**config.mk**
```make
export PLATFORM = asap7
export DESIGN_NAME = mac_rx_parser
export DESIGN_NICKNAME = d
export VERILOG_FILES = /design/src/rtl/mac_rx_pkg.sv /design/src/rtl/crc32_d8.sv /design/src/rtl/mac_rx_parser.sv
export SDC_FILE = /design/constraint.sdc
export NUM_CORES = 1
export LEC_CHECK = 0
export ABC_AREA = 1
export BUFFER_PORTS_ARGS = -buffer_cell BUFx4_ASAP7_75t_R
export CORE_ASPECT_RATIO = 1.1
export CORE_MARGIN = 1
export CORE_UTILIZATION = 40
export CORNER = BC
export CTS_CLUSTER_SIZE = 14
export DETAILED_ROUTE_END_ITERATION = 10
export HOLD_SLACK_MARGIN = 8.0
export PLACE_DENSITY_LB_ADDON = 0.05
export SLEW_MARGIN = 10
export SYNTH_ARGS = -nofsm -noshare
export SYNTH_HDL_FRONTEND = slang
export SYNTH_SLANG_ARGS = --single-unit
```
**constraint.sdc**
```tcl
# times in ps, capacitances in fF
create_clock -name clk -period 441 [get_ports clk]
set_input_delay 22.05 -clock clk [delete_from_list [all_inputs] [get_ports clk]]
set_output_delay 22.05 -clock clk [all_outputs]
set_load 1 [all_outputs]
```
**src/rtl/mac_rx_pkg.sv**
```systemverilog
// mac_rx_pkg: shared states, framing bytes, error codes and CRC-32 constants for mac_rx_parser.
package mac_rx_pkg;
    typedef enum logic [1:0] {IDLE, PRE, DATA, DROP} state_e;
    localparam logic [7:0] PREAMBLE_BYTE = 8'h55;
    localparam logic [7:0] SFD_BYTE = 8'hD5;
    localparam logic [2:0] ERR_NONE = 3'd0;
    localparam logic [2:0] ERR_RUNT = 3'd1;
    localparam logic [2:0] ERR_OVERSIZE = 3'd2;
    localparam logic [2:0] ERR_OVERFLOW = 3'd3;
    localparam logic [2:0] ERR_PHY = 3'd4;
    localparam logic [2:0] ERR_CRC = 3'd5;
    localparam logic [31:0] CRC_POLY = 32'h04C11DB7;
    localparam logic [31:0] CRC_INIT = 32'hFFFFFFFF;
    localparam logic [31:0] CRC_RESIDUE = 32'hC704DD7B;
endpackage

```
**src/rtl/crc32_d8.sv**
```systemverilog
// crc32_d8: combinational CRC-32 update for one byte, data bits fed LSB first into an MSB-first register.
module crc32_d8
    import mac_rx_pkg::*;
(
    input  logic [31:0] crc_i,
    input  logic [7:0]  data_i,
    output logic [31:0] crc_o
);
    always_comb begin
        crc_o = crc_i;
        for (int i = 0; i < 8; i++)
            crc_o = {crc_o[30:0], 1'b0} ^ ((crc_o[31] ^ data_i[i]) ? CRC_POLY : 32'h0);
    end
endmodule

```
**src/rtl/mac_rx_parser.sv**
```systemverilog
// mac_rx_parser: strips preamble/SFD, forwards DA..FCS bytes to the RX FIFO and flags frame status.
// Define MAC_RX_CRC_CHECK_EN to add FCS checking (err_code 5 on residue mismatch).
module mac_rx_parser
    import mac_rx_pkg::*;
#(
    parameter int MIN_LEN = 64,
    parameter int MAX_LEN = 1518,
    parameter int LEN_W   = 11
) (
    input  logic             clk,
    input  logic             rst_n,
    input  logic             rx_dv,
    input  logic             rx_er,
    input  logic [7:0]       rxd,
    input  logic             fifo_full,
    output logic [7:0]       fifo_data,
    output logic             fifo_wr_en,
    output logic             frame_done,
    output logic             frame_err,
    output logic [2:0]       err_code,
    output logic [LEN_W-1:0] frame_len
);
    state_e state_q, state_d;
    logic [LEN_W-1:0] cnt_q, cnt_d, len_q, len_d, cnt_inc;
    logic [7:0] data_q, data_d;
    logic wr_q, wr_d, done_q, done_d, err_q, err_d, abort, crc_bad;
    logic [2:0] code_q, code_d;

    // Counter saturates so an absurdly long frame can never wrap into a legal length.
    assign cnt_inc = (cnt_q == '1) ? cnt_q : cnt_q + 1'b1;
    assign abort = rx_er || fifo_full || (cnt_inc > LEN_W'(MAX_LEN));

`ifdef MAC_RX_CRC_CHECK_EN
    logic [31:0] crc_q, crc_d, crc_nxt;
    crc32_d8 u_crc (.crc_i(crc_q), .data_i(rxd), .crc_o(crc_nxt));
    assign crc_d = (state_q == PRE && rxd == SFD_BYTE) ? CRC_INIT :
                   (state_q == DATA && rx_dv) ? crc_nxt : crc_q;
    assign crc_bad = crc_q != CRC_RESIDUE;
    always_ff @(posedge clk or negedge rst_n)
        if (!rst_n) crc_q <= CRC_INIT;
        else crc_q <= crc_d;
`else
    assign crc_bad = 1'b0;
`endif

    always_comb begin
        state_d = state_q;
        cnt_d = cnt_q;
        len_d = len_q;
        data_d = data_q;
        code_d = code_q;
        wr_d = 1'b0;
        done_d = 1'b0;
        err_d = 1'b0;
        case (state_q)
            IDLE: if (rx_dv) state_d = (rxd == PREAMBLE_BYTE) ? PRE : DROP;
            PRE: begin
                if (!rx_dv) state_d = IDLE;
                else if (rxd == SFD_BYTE) begin
                    state_d = DATA;
                    cnt_d = '0;
                end else if (rxd != PREAMBLE_BYTE) state_d = DROP;
            end
            DATA: begin
                if (rx_dv) begin
                    cnt_d = cnt_inc;
                    if (abort) begin
                        state_d = DROP;
                        err_d = 1'b1;
                        len_d = cnt_inc;
                        code_d = rx_er ? ERR_PHY : fifo_full ? ERR_OVERFLOW : ERR_OVERSIZE;
                    end else begin
                        wr_d = 1'b1;
                        data_d = rxd;
                    end
                end else begin
                    state_d = IDLE;
                    len_d = cnt_q;
                    if (cnt_q < LEN_W'(MIN_LEN)) begin
                        err_d = 1'b1;
                        code_d = ERR_RUNT;
                    end else if (crc_bad) begin
                        err_d = 1'b1;
                        code_d = ERR_CRC;
                    end else done_d = 1'b1;
                end
            end
            default: if (!rx_dv) state_d = IDLE;
        endcase
    end

    always_ff @(posedge clk or negedge rst_n) begin
        if (!rst_n) begin
            state_q <= IDLE;
            cnt_q <= '0;
            len_q <= '0;
            data_q <= '0;
            code_q <= ERR_NONE;
            wr_q <= 1'b0;
            done_q <= 1'b0;
            err_q <= 1'b0;
        end else begin
            state_q <= state_d;
            cnt_q <= cnt_d;
            len_q <= len_d;
            data_q <= data_d;
            code_q <= code_d;
            wr_q <= wr_d;
            done_q <= done_d;
            err_q <= err_d;
        end
    end

    assign fifo_data = data_q;
    assign fifo_wr_en = wr_q;
    assign frame_done = done_q;
    assign frame_err = err_q;
    assign err_code = code_q;
    assign frame_len = len_q;
endmodule

```
==> results of run 1 <==
flip-flops by register name, summed over array words and instances (netlist names):
name / count
fifo_data: 8
frame_done: 1
frame_err: 1
err_code: 3
fifo_wr_en: 1
cnt_q: 11
frame_len: 11
state_q: 2
where the power goes:
part	internal, W	leakage [nW]	total (W)	switching [W]
clock	0.0000436	0.641	0.0000858	0.0000422
combinational	0.000152	15.8	0.000361	0.000209
sequential	0.000178	4.13	0.000207	0.0000282
total	0.000374	20.6	0.000653	0.000279
path summary, 6_finish.rpt:
kind	cells after the start	to
min	4	fifo_data[2]
max	13	frame_len[2]
min in group asynchronous	3	fifo_data[1]
min reg2reg	1	err_code[1]
max reg2reg	13	frame_len[2]
max in group asynchronous	3	err_code[0]
through the flow:
step | instances | hold slack (ps) | power (W)
2_1_floorplan | 322 | 5.15 | 0.000481
3_3_place_gp | 427 | 35.9 | 0.000571
3_5_place_dp | 427 | 37.6 | 0.000572
4_1_cts | 446 | 8.23 | 0.000660
5_1_grt | 449 | 8.07 | 0.000684
6_report | 449 | 10.0 | 0.000653
cells in the final DEF, fill, tap and decap left out:
| cell type | netlist | routed |
|---|---|---|
| INVx1 | 72 | 72 |
| OAI21x1 | 40 | 40 |
| DFFASRHQNx1 | 38 | 38 |
| TIEHIx1 | 1 | 38 |
| BUFx4 | 0 | 37 |
| NOR2x1 | 34 | 34 |
| NAND2x1 | 26 | 26 |
| BUFx2 | 3 | 20 |
| AO21x1 | 19 | 19 |
| NAND3x1 | 8 | 8 |
| AOI21x1 | 8 | 8 |
| AND2x2 | 7 | 7 |
| AO22x1 | 6 | 6 |
| XOR2x2 | 4 | 4 |
| OAI22x1 | 4 | 4 |
| AND3x1 | 3 | 3 |
| OR4x1 | 3 | 3 |
| NOR2x2 | 2 | 2 |
| NAND2x2 | 2 | 2 |
| NOR3x1 | 2 | 2 |
| OA21x2 | 1 | 1 |
| BUFx12 | 0 | 1 |
| BUFx8 | 0 | 1 |
| BUFx3 | 2 | 1 |
tightest hold or removal path: cells and delay by family:
kind	cells	cell delay (ps)
buffers and inverters	3	35
AOI/OAI and AO/OA	1	6
metal layers:
layer	global-route usage [%]	part of all wire, %	up-vias	wire length [µm]
M2	14.5	41	1396	261
M7	0	0	-	0
M1	-	-	1027	-
M6	0	0	0	0
M4	2.19	6.4	26	41
M5	2.23	3.9	0	25
M3	13.1	49	88	316
area by class of cell:
cell class                      count  area, µm²
Multi-Input combinational cell    169       18.0
Sequential cell                    38       14.4
Fill cell                         487       42.1
Inverter                           72       3.15
Clock buffer                        8      0.846
Tie cell                           38       1.66
Tap cell                           72       2.10
Timing Repair Buffer               52       4.88
kinds of logic after synthesis:
| group | synth area share [%] |
|---|---|
| xor+xnor | 1.78 |
| other cells | 0.122 |
| compound gates | 24.3 |
| flops | 40.0 |
| simple gates | 23.9 |
| buf+inv | 9.85 |
==> reports/results.tsv, run 1 <==
metric	value	unit
Synth cell types	21	
Arr. time, crit path	350	ps
first-pass iteration count of the detailed router	4	
Total Neg Setup Slack	0	ps
MaxCap Viol Count	0	
worst-skew pair later-pin latency	39	ps
Site Rows	36	
RR Startpoint	cnt_q[0]	
Worst Setup Start Kind	flop	
placed cell areas	43.2	µm²
pin count of the biggest net entering global routing	39	
top area cells in the synthesized netlist	DFFASRHQNx1, OAI21x1, INVx1	
nature of the critical path endpoint	flop	
Final ANT Viol Nets	0	
Syn. warnings	1	
top cell type by total area after synthesis	DFFASRHQNx1	
die area	132	µm²
Critical Path RT	466	ps
VDD IR-drop max	3180	µV
Leakage	20.6	nW
H-tree depth	2	
post-synth top area share	40.0	%
synthesized instance count	285	
fin area	45.0	µm²
WL/cell	1.43	µm
Synth async-reset ratio	100	%
most frequent cell after synthesis	INVx1	
Via Count	2537	
vias per std cell	5.65	
Hold Violations, Final	0	
synthesis-stage register bit count	38	
Starting Density	41.3	%
TritonCTS Buffers	5	
Tmin final	325	ps
CTS resizes	0	
worst-path cell chain	NOR2x2, NAND2x2, NOR2x2, NAND2x2, OAI21x1, NAND2x1, NOR2x1, NAND3x1, AOI21x1, OAI21x1, BUFx3, NAND2x1, OAI21x1	
max incr delay on CP	62	ps
first-pass GRT wire length	1.11	mm
status	finished, final reports clean	
Die Height	11.9	µm
core area	87.1	µm²
# diodes	0	
Crit Path Class	reg -> reg	
top post-synthesis cells by count	INVx1, OAI21x1, DFFASRHQNx1, NOR2x1, NAND2x1	
share of cells above drive strength 1	20.2	%
I/O pin cnt	38	
vias in the first global route	2455	
Crit Path Max Fanout	16	
Worst Path Buf+Inv	1	
Main synth FF type	DFFASRHQNx1	
CP max-delay cell	DFFASRHQNx1	
final setup fails	0	
reg-to-reg setup timing slack	116	ps
Setup WS pre-CTS	120	ps
Worst setup startpoint	cnt_q[0]	
Routed WL	644	µm
part of the cycle the worst path needs	73.7	%
fin worst setup slack	116	ps
Hold Crit Class	in -> reg	
Die X	11.0	µm
Final HPWL DP	496	µm
Synth Cell Area	36.0	µm²
fraction of the yosys area taken by sequential cells	40.0	%
Slew Viols, Final	0	
RD Place Congestion	0.557	
CTS root buf	BUFx2	
total gr overflow	0	
CTS Hold Bufs	11	
Hold Crit Start	rxd[2]	
nets	389	
area grow syn2layout	25.2	%
crit-path most repeated cell	OAI21x1	
max-slew headroom at the worst pin	59.1	%
I/O Buffers	37	
CTS sink count	38	
DR iter-0 viols	36	
Clock transition at path regs	27	ps
PD cells	14500	nW/µm²
critical path's top delay family	simple AND/OR/NAND/NOR gates	
syn_area_per_cell	0.126	µm²
CTS tree	done	
fin util	51.7	%
worst-margin pin slew	131	ps
postcts setup bufs	0	
RSZ-0062 raised after global routing	false	
Clock Tree Buf Depth	2	
Setup Skew	3.75	ps
DRC	0	
Fmax	3080	MHz
Total GRT Usage	6.53	%
Power figures use the tool's default switching activity.
==> run 2, diff against run 1 <==
==> constraint.sdc (replaced) <==
# times in ps, capacitances in fF
create_clock -name clk -period 280 [get_ports clk]
set_input_delay 14 -clock clk [delete_from_list [all_inputs] [get_ports clk]]
set_output_delay 14 -clock clk [all_outputs]
set_load 1 [all_outputs]
==> run 2 against run 1 <==
- hold slack improved by 0.46 ps
- clock power increased by 28%
- clock-buffer cell count decreased by 2
- sequential power increased by 53%
- critical path depth unchanged
- via count increased by 3.0%
- sequential share of layout area decreased by 1.3 points
- final cell count increased by 5.1%
- worst setup slack got worse by 99 ps
- core utilization increased by 2.1 points
- die area unchanged
- critical path type unchanged
- largest power group unchanged
==> reports/results.tsv, run 2 (synthesis gave the netlist of run 1 again) <==
metric	value	unit
status	finished, final reports clean	
I/O pin cnt	38	
Arr. time, crit path	288	ps
die area	132	µm²
CTS root buf	BUFx2	
Clock transition at path regs	26	ps
Slew Viols, Final	0	
# fillers	518	
Tmin final	263	ps
CP max-delay cell	DFFASRHQNx1	
Routed WL	671	µm
WL M2	261	µm
# diodes	0	
H-tree depth	2	
Hold Violations, Final	0	
Worst Setup Start Kind	flop	
pin count of the biggest net entering global routing	39	
RSZ-0062 raised after global routing	false	
nature of the critical path endpoint	flop	
CTS resizes	0	
worst-path cell chain	NOR2x2, NAND2x2, NOR2x2, NAND2x2, OAI21x1, INVx1, OAI21x1, NAND3x1, AOI21x1, OAI21x1, BUFx6f, NAND2x1, OAI21x1	
Total Neg Setup Slack	0	ps
CTS sink count	38	
TritonCTS Buffers	5	
Crit Path Class	reg -> reg	
leading cell type in the layout, fill and taps excluded	INVx1	
Clock Tree Buf Depth	2	
# placed instances	444	
Starting Density	41.3	%
Leakage	22.5	nW
reg-to-reg setup timing slack	17	ps
MaxCap Viol Count	0	
PD cells	22400	nW/µm²
WL/cell	1.42	µm
fin area	46.9	µm²
part of the cycle the worst path needs	93.8	%
final cell count without fillers	472	
worst-skew pair later-pin latency	38	ps
Crit Path Max Fanout	15	
total gr overflow	0	
vias per std cell	5.54	
worst-margin pin slew	131	ps
CTS tree	done	
Final HPWL DP	527	µm
Die X	11.0	µm
Setup Skew	3.37	ps
Hold Crit Class	in -> reg	
RD Place Congestion	0.563	
I/O Buffers	37	
share of cells above drive strength 1	24.8	%
Die Height	11.9	µm
first-pass iteration count of the detailed router	3	
Fmax	3810	MHz
vias in the first global route	2516	
M4 WL	49	µm
area grow syn2layout	30.3	%
Site Rows	36	
Via Count	2613	
first-pass GRT wire length	1.14	mm
M3 wire length	335	µm
total power	0.00105	W
commonest cells after routing, fill and taps aside	INVx1, OAI21x1, DFFASRHQNx1, TIEHIx1, BUFx4	
core area	87.1	µm²
max incr delay on CP	51	ps
final setup fails	0	
DRC	0	
crit-path most repeated cell	OAI21x1	
Critical Path RT	305	ps
VDD IR-drop max	4330	µV
placed cell areas	44.7	µm²
DR iter-0 viols	38	
nets	413	
Final ANT Viol Nets	0	
Total GRT Usage	6.75	%
max-slew headroom at the worst pin	58.9	%
[run 2: final timing paths]
kind / start / to / cells after the start
max in group asynchronous: rst_n / frame_len[0] / 3
hold / removal: fifo_full / err_code[0] / 4
hold reg to reg: frame_len[10] / frame_len[10] / 1
setup reg to reg: cnt_q[1] / frame_len[2] / 13
min in group asynchronous: rst_n / fifo_data[1] / 3
setup / recovery: cnt_q[1] / frame_len[2] / 13
[run 2: critical path, delay by kind of cell, from the launching register on]
family | cells | cell delay, ps
simple gates | 6 | 98
compound gates | 5 | 61
flops | 1 | 51
buf+inv | 2 | 32
[run 2: timing repair]
item | 4_1_cts | 5_1_grt
hold buffers | 20 | 0
setup endpoints to repair | 0 | 8
endpoints found under the hold margin | 48 | 0
setup buffers | 0 | 1
[run 2: cell type report]
type                       count  area, µm²  area share, %
clock buffer                   6      0.539           1.15
clock inverter                 1     0.0729          0.156
inverter                      72       3.15           6.72
multi-input combinational    169       18.0           38.4
sequential                    38       14.4           30.7
tap                           72       2.10           4.48
tie                           38       1.66           3.55
timing repair buffer          76       6.95           14.8
[run 2: metrics by stage]
step / setup slack, ps / utilization, % / hold slack (ps)
after floorplan: 1.19 / - / -2.90
after global placement: 17.9 / 51.3 / 28.2
after detailed placement: 13.9 / 51.3 / 29.5
after CTS: 9.57 / 53.7 / 9.29
after global routing: 5.99 / 53.8 / 9.66
final: 17.3 / 53.8 / 10.5
[run 2: per-layer routing]
layer / track usage [%] / share of wire (%)
M7: 0 / 0
M5: 2.10 / 3.6
M6: 0 / 0
M4: 2.10 / 7.3
M3: 13.8 / 50
M2: 15.0 / 39
[run 2: where the power goes]
part           internal, W  leakage, nW  switching, W
clock network    0.0000422        0.419     0.0000677
registers         0.000281         4.13     0.0000361
logic             0.000274         18.0      0.000347
==> run 3, diff against run 2 <==
==> constraint.sdc (replaced) <==
# times in ps, capacitances in fF
create_clock -name clk -period 250 [get_ports clk]
set_input_delay 12.5 -clock clk [delete_from_list [all_inputs] [get_ports clk]]
set_output_delay 12.5 -clock clk [all_outputs]
set_load 1 [all_outputs]
==> run 3 against run 2 <==
- die area is the same
- register-to-register slack lost 24 ps
- clock power grew 19%
- hold slack lost 0.83 ps
- fmax grew 2.3%
- non-clock buffer count grew 28
- largest cell class unchanged
- highest routed layer unchanged
- the flow now finishes with violations (setup timing)
==> reports/results.tsv, run 3 (synthesis gave the netlist of run 1 again) <==
metric	value	unit
Slew Viols, Final	0	
Arr. time, crit path	283	ps
Final ANT Viol Nets	0	
RR Startpoint	cnt_q[1]	
Via Count	2706	
WL/cell	1.41	µm
DRC	0	
Critical Path RT	276	ps
worst-skew pair later-pin latency	39	ps
Clock Tree Buf Depth	2	
fin worst setup slack	-6.80	ps
worst-margin pin slew	131	ps
VDD IR-drop max	5260	µV
Hold Crit Class	in -> reg	
die area	132	µm²
Clk pwr share	10.5	%
core area	87.1	µm²
Die Height	11.9	µm
nature of the critical path endpoint	flop	
Worst Setup Start Kind	flop	
failing checks	setup timing	
Hold Violations, Final	0	
Hold Slack	9.63	ps
part of the power in registers	28.3	%
Setup WS pre-CTS	-4.42	ps
RSZ-0062 raised after global routing	true	
PD cells	25200	nW/µm²
leading cell type in the layout, fill and taps excluded	INVx1	
final setup fails	13	
area grow syn2layout	37.9	%
hold path depth	5	
reg2reg path depth	12	
RD Place Congestion	0.525	
r2r endpoint	err_code[2]	
CTS root buf	BUFx2	
TritonCTS Buffers	5	
share of cells above drive strength 1	30.8	%
Final HPWL DP	536	µm
Total GRT Usage	6.85	%
first-pass iteration count of the detailed router	4	
Switch Pwr	0.000527	W
Crit Path Class	reg -> reg	
Worst Hold End	err_code[1]	
Die X	11.0	µm
Internal	0.000725	W
I/O pin cnt	38	
# fillers	508	
vias in the first global route	2592	
Starting Density	41.3	%
pin count of the biggest net entering global routing	39	
CTS tree	done	
Hold Crit Start	rx_er	
Crit Path Max Fanout	4	
Combinational Power Share	61.2	%
vias per std cell	5.40	
first-pass GRT wire length	1.16	mm
Fmax	3890	MHz
reg-to-reg setup timing slack	-7	ps
nets	441	
Setup Skew	3.50	ps
# diodes	0	
Site Rows	36	
part of the cycle the worst path needs	103	%
max-slew headroom at the worst pin	59.2	%
Tmin final	257	ps
H-tree depth	2	
commonest cells after routing, fill and taps aside	INVx1, BUFx3, OAI21x1	
Sw Share	42.1	%
status	finished, violations left	
Leakage	25.9	nW
DR iter-0 viols	42	
CTS sink count	38	
MaxCap Viol Count	0	
Routed WL	704	µm
Clock transition at path regs	28	ps
total gr overflow	0	
I/O Buffers	37	
-- run 3: layer usage --
metal | up-vias | share of wire, % | global-route usage [%] | wire [µm]
M7 | - | 0 | 0 | 0
M1 | 1131 | - | - | -
M5 | 0 | 3.4 | 2.01 | 24
M2 | 1440 | 40 | 15.3 | 280
M6 | 0 | 0 | 0 | 0
M4 | 26 | 6.7 | 1.82 | 47
M3 | 109 | 50 | 14.2 | 352
-- run 3: worst max-delay path by stage --
stage,to,depth (start not counted),startpoint
after floorplan,frame_len[0],13,cnt_q[0]
after global placement,frame_len[0],11,cnt_q[4]
after detailed placement,frame_len[4],13,cnt_q[1]
after CTS,frame_len[3],13,cnt_q[0]
after global routing,err_code[2],13,cnt_q[0]
final,err_code[2],12,cnt_q[1]
-- run 3: power groups by stage --
stage | registers, W | clock network, W | logic [W]
after floorplan | 0.000368 | 0 | 0.000486
after CTS | 0.000356 | 0.000134 | 0.000756
after global routing | 0.000358 | 0.000141 | 0.000810
after detailed placement | 0.000363 | 0 | 0.000722
final | 0.000354 | 0.000131 | 0.000767
after global placement | 0.000362 | 0 | 0.000720
-- run 3: what timing repair did --
| action | CTS | global route |
|---|---|---|
| pin swaps | 2 | 3 |
| setup endpoints to repair | 13 | 25 |
| gates resized for setup | 1 | 5 |
| gates cloned | 1 | 1 |
| setup buffers | 4 | 5 |
| endpoints found under the hold margin | 49 | 2 |
| hold buffers | 21 | 2 |
-- run 3: worst max-delay path, cell delays in order, from the launching register on --
cell,delay (ps)
DFFASRHQNx1,52
NOR2x2,17
NAND2x2,18
BUFx3,16
XOR2x2,19
NOR2x1,15
OAI21x1,15
NAND3x1,15
AOI21x1,12
OAI21x1,21
BUFx3,22
OAI21x1,8
NAND2x1,10
-- run 3: cell type report --
| type | instances | area, µm² | share of cell area (%) |
|---|---|---|---|
| tie cells | 38 | 1.66 | 3.35 |
| clock inverters | 2 | 0.146 | 0.294 |
| flip-flops and latches | 38 | 14.4 | 29.0 |
| multi-input cells | 169 | 18.1 | 36.5 |
| repair buffers | 104 | 9.48 | 19.1 |
| inverters | 72 | 3.18 | 6.41 |
| clock buffers | 6 | 0.539 | 1.09 |
| well taps | 72 | 2.10 | 4.23 |
-- run 3: through the flow --
stage                     cell area [µm²]  setup TNS (ps)  power (W)  utilization, %  instances
final                                49.6           -61.5    0.00125            56.9        501
after global routing                 49.6            -294    0.00131            56.9        501
after CTS                            48.8           -53.4    0.00125            56.0        493
after detailed placement             46.1           -32.3    0.00108            53.0        459
after global placement               46.1           -1.22    0.00108            53.0        459
after floorplan                      37.7            -433   0.000854               -        322
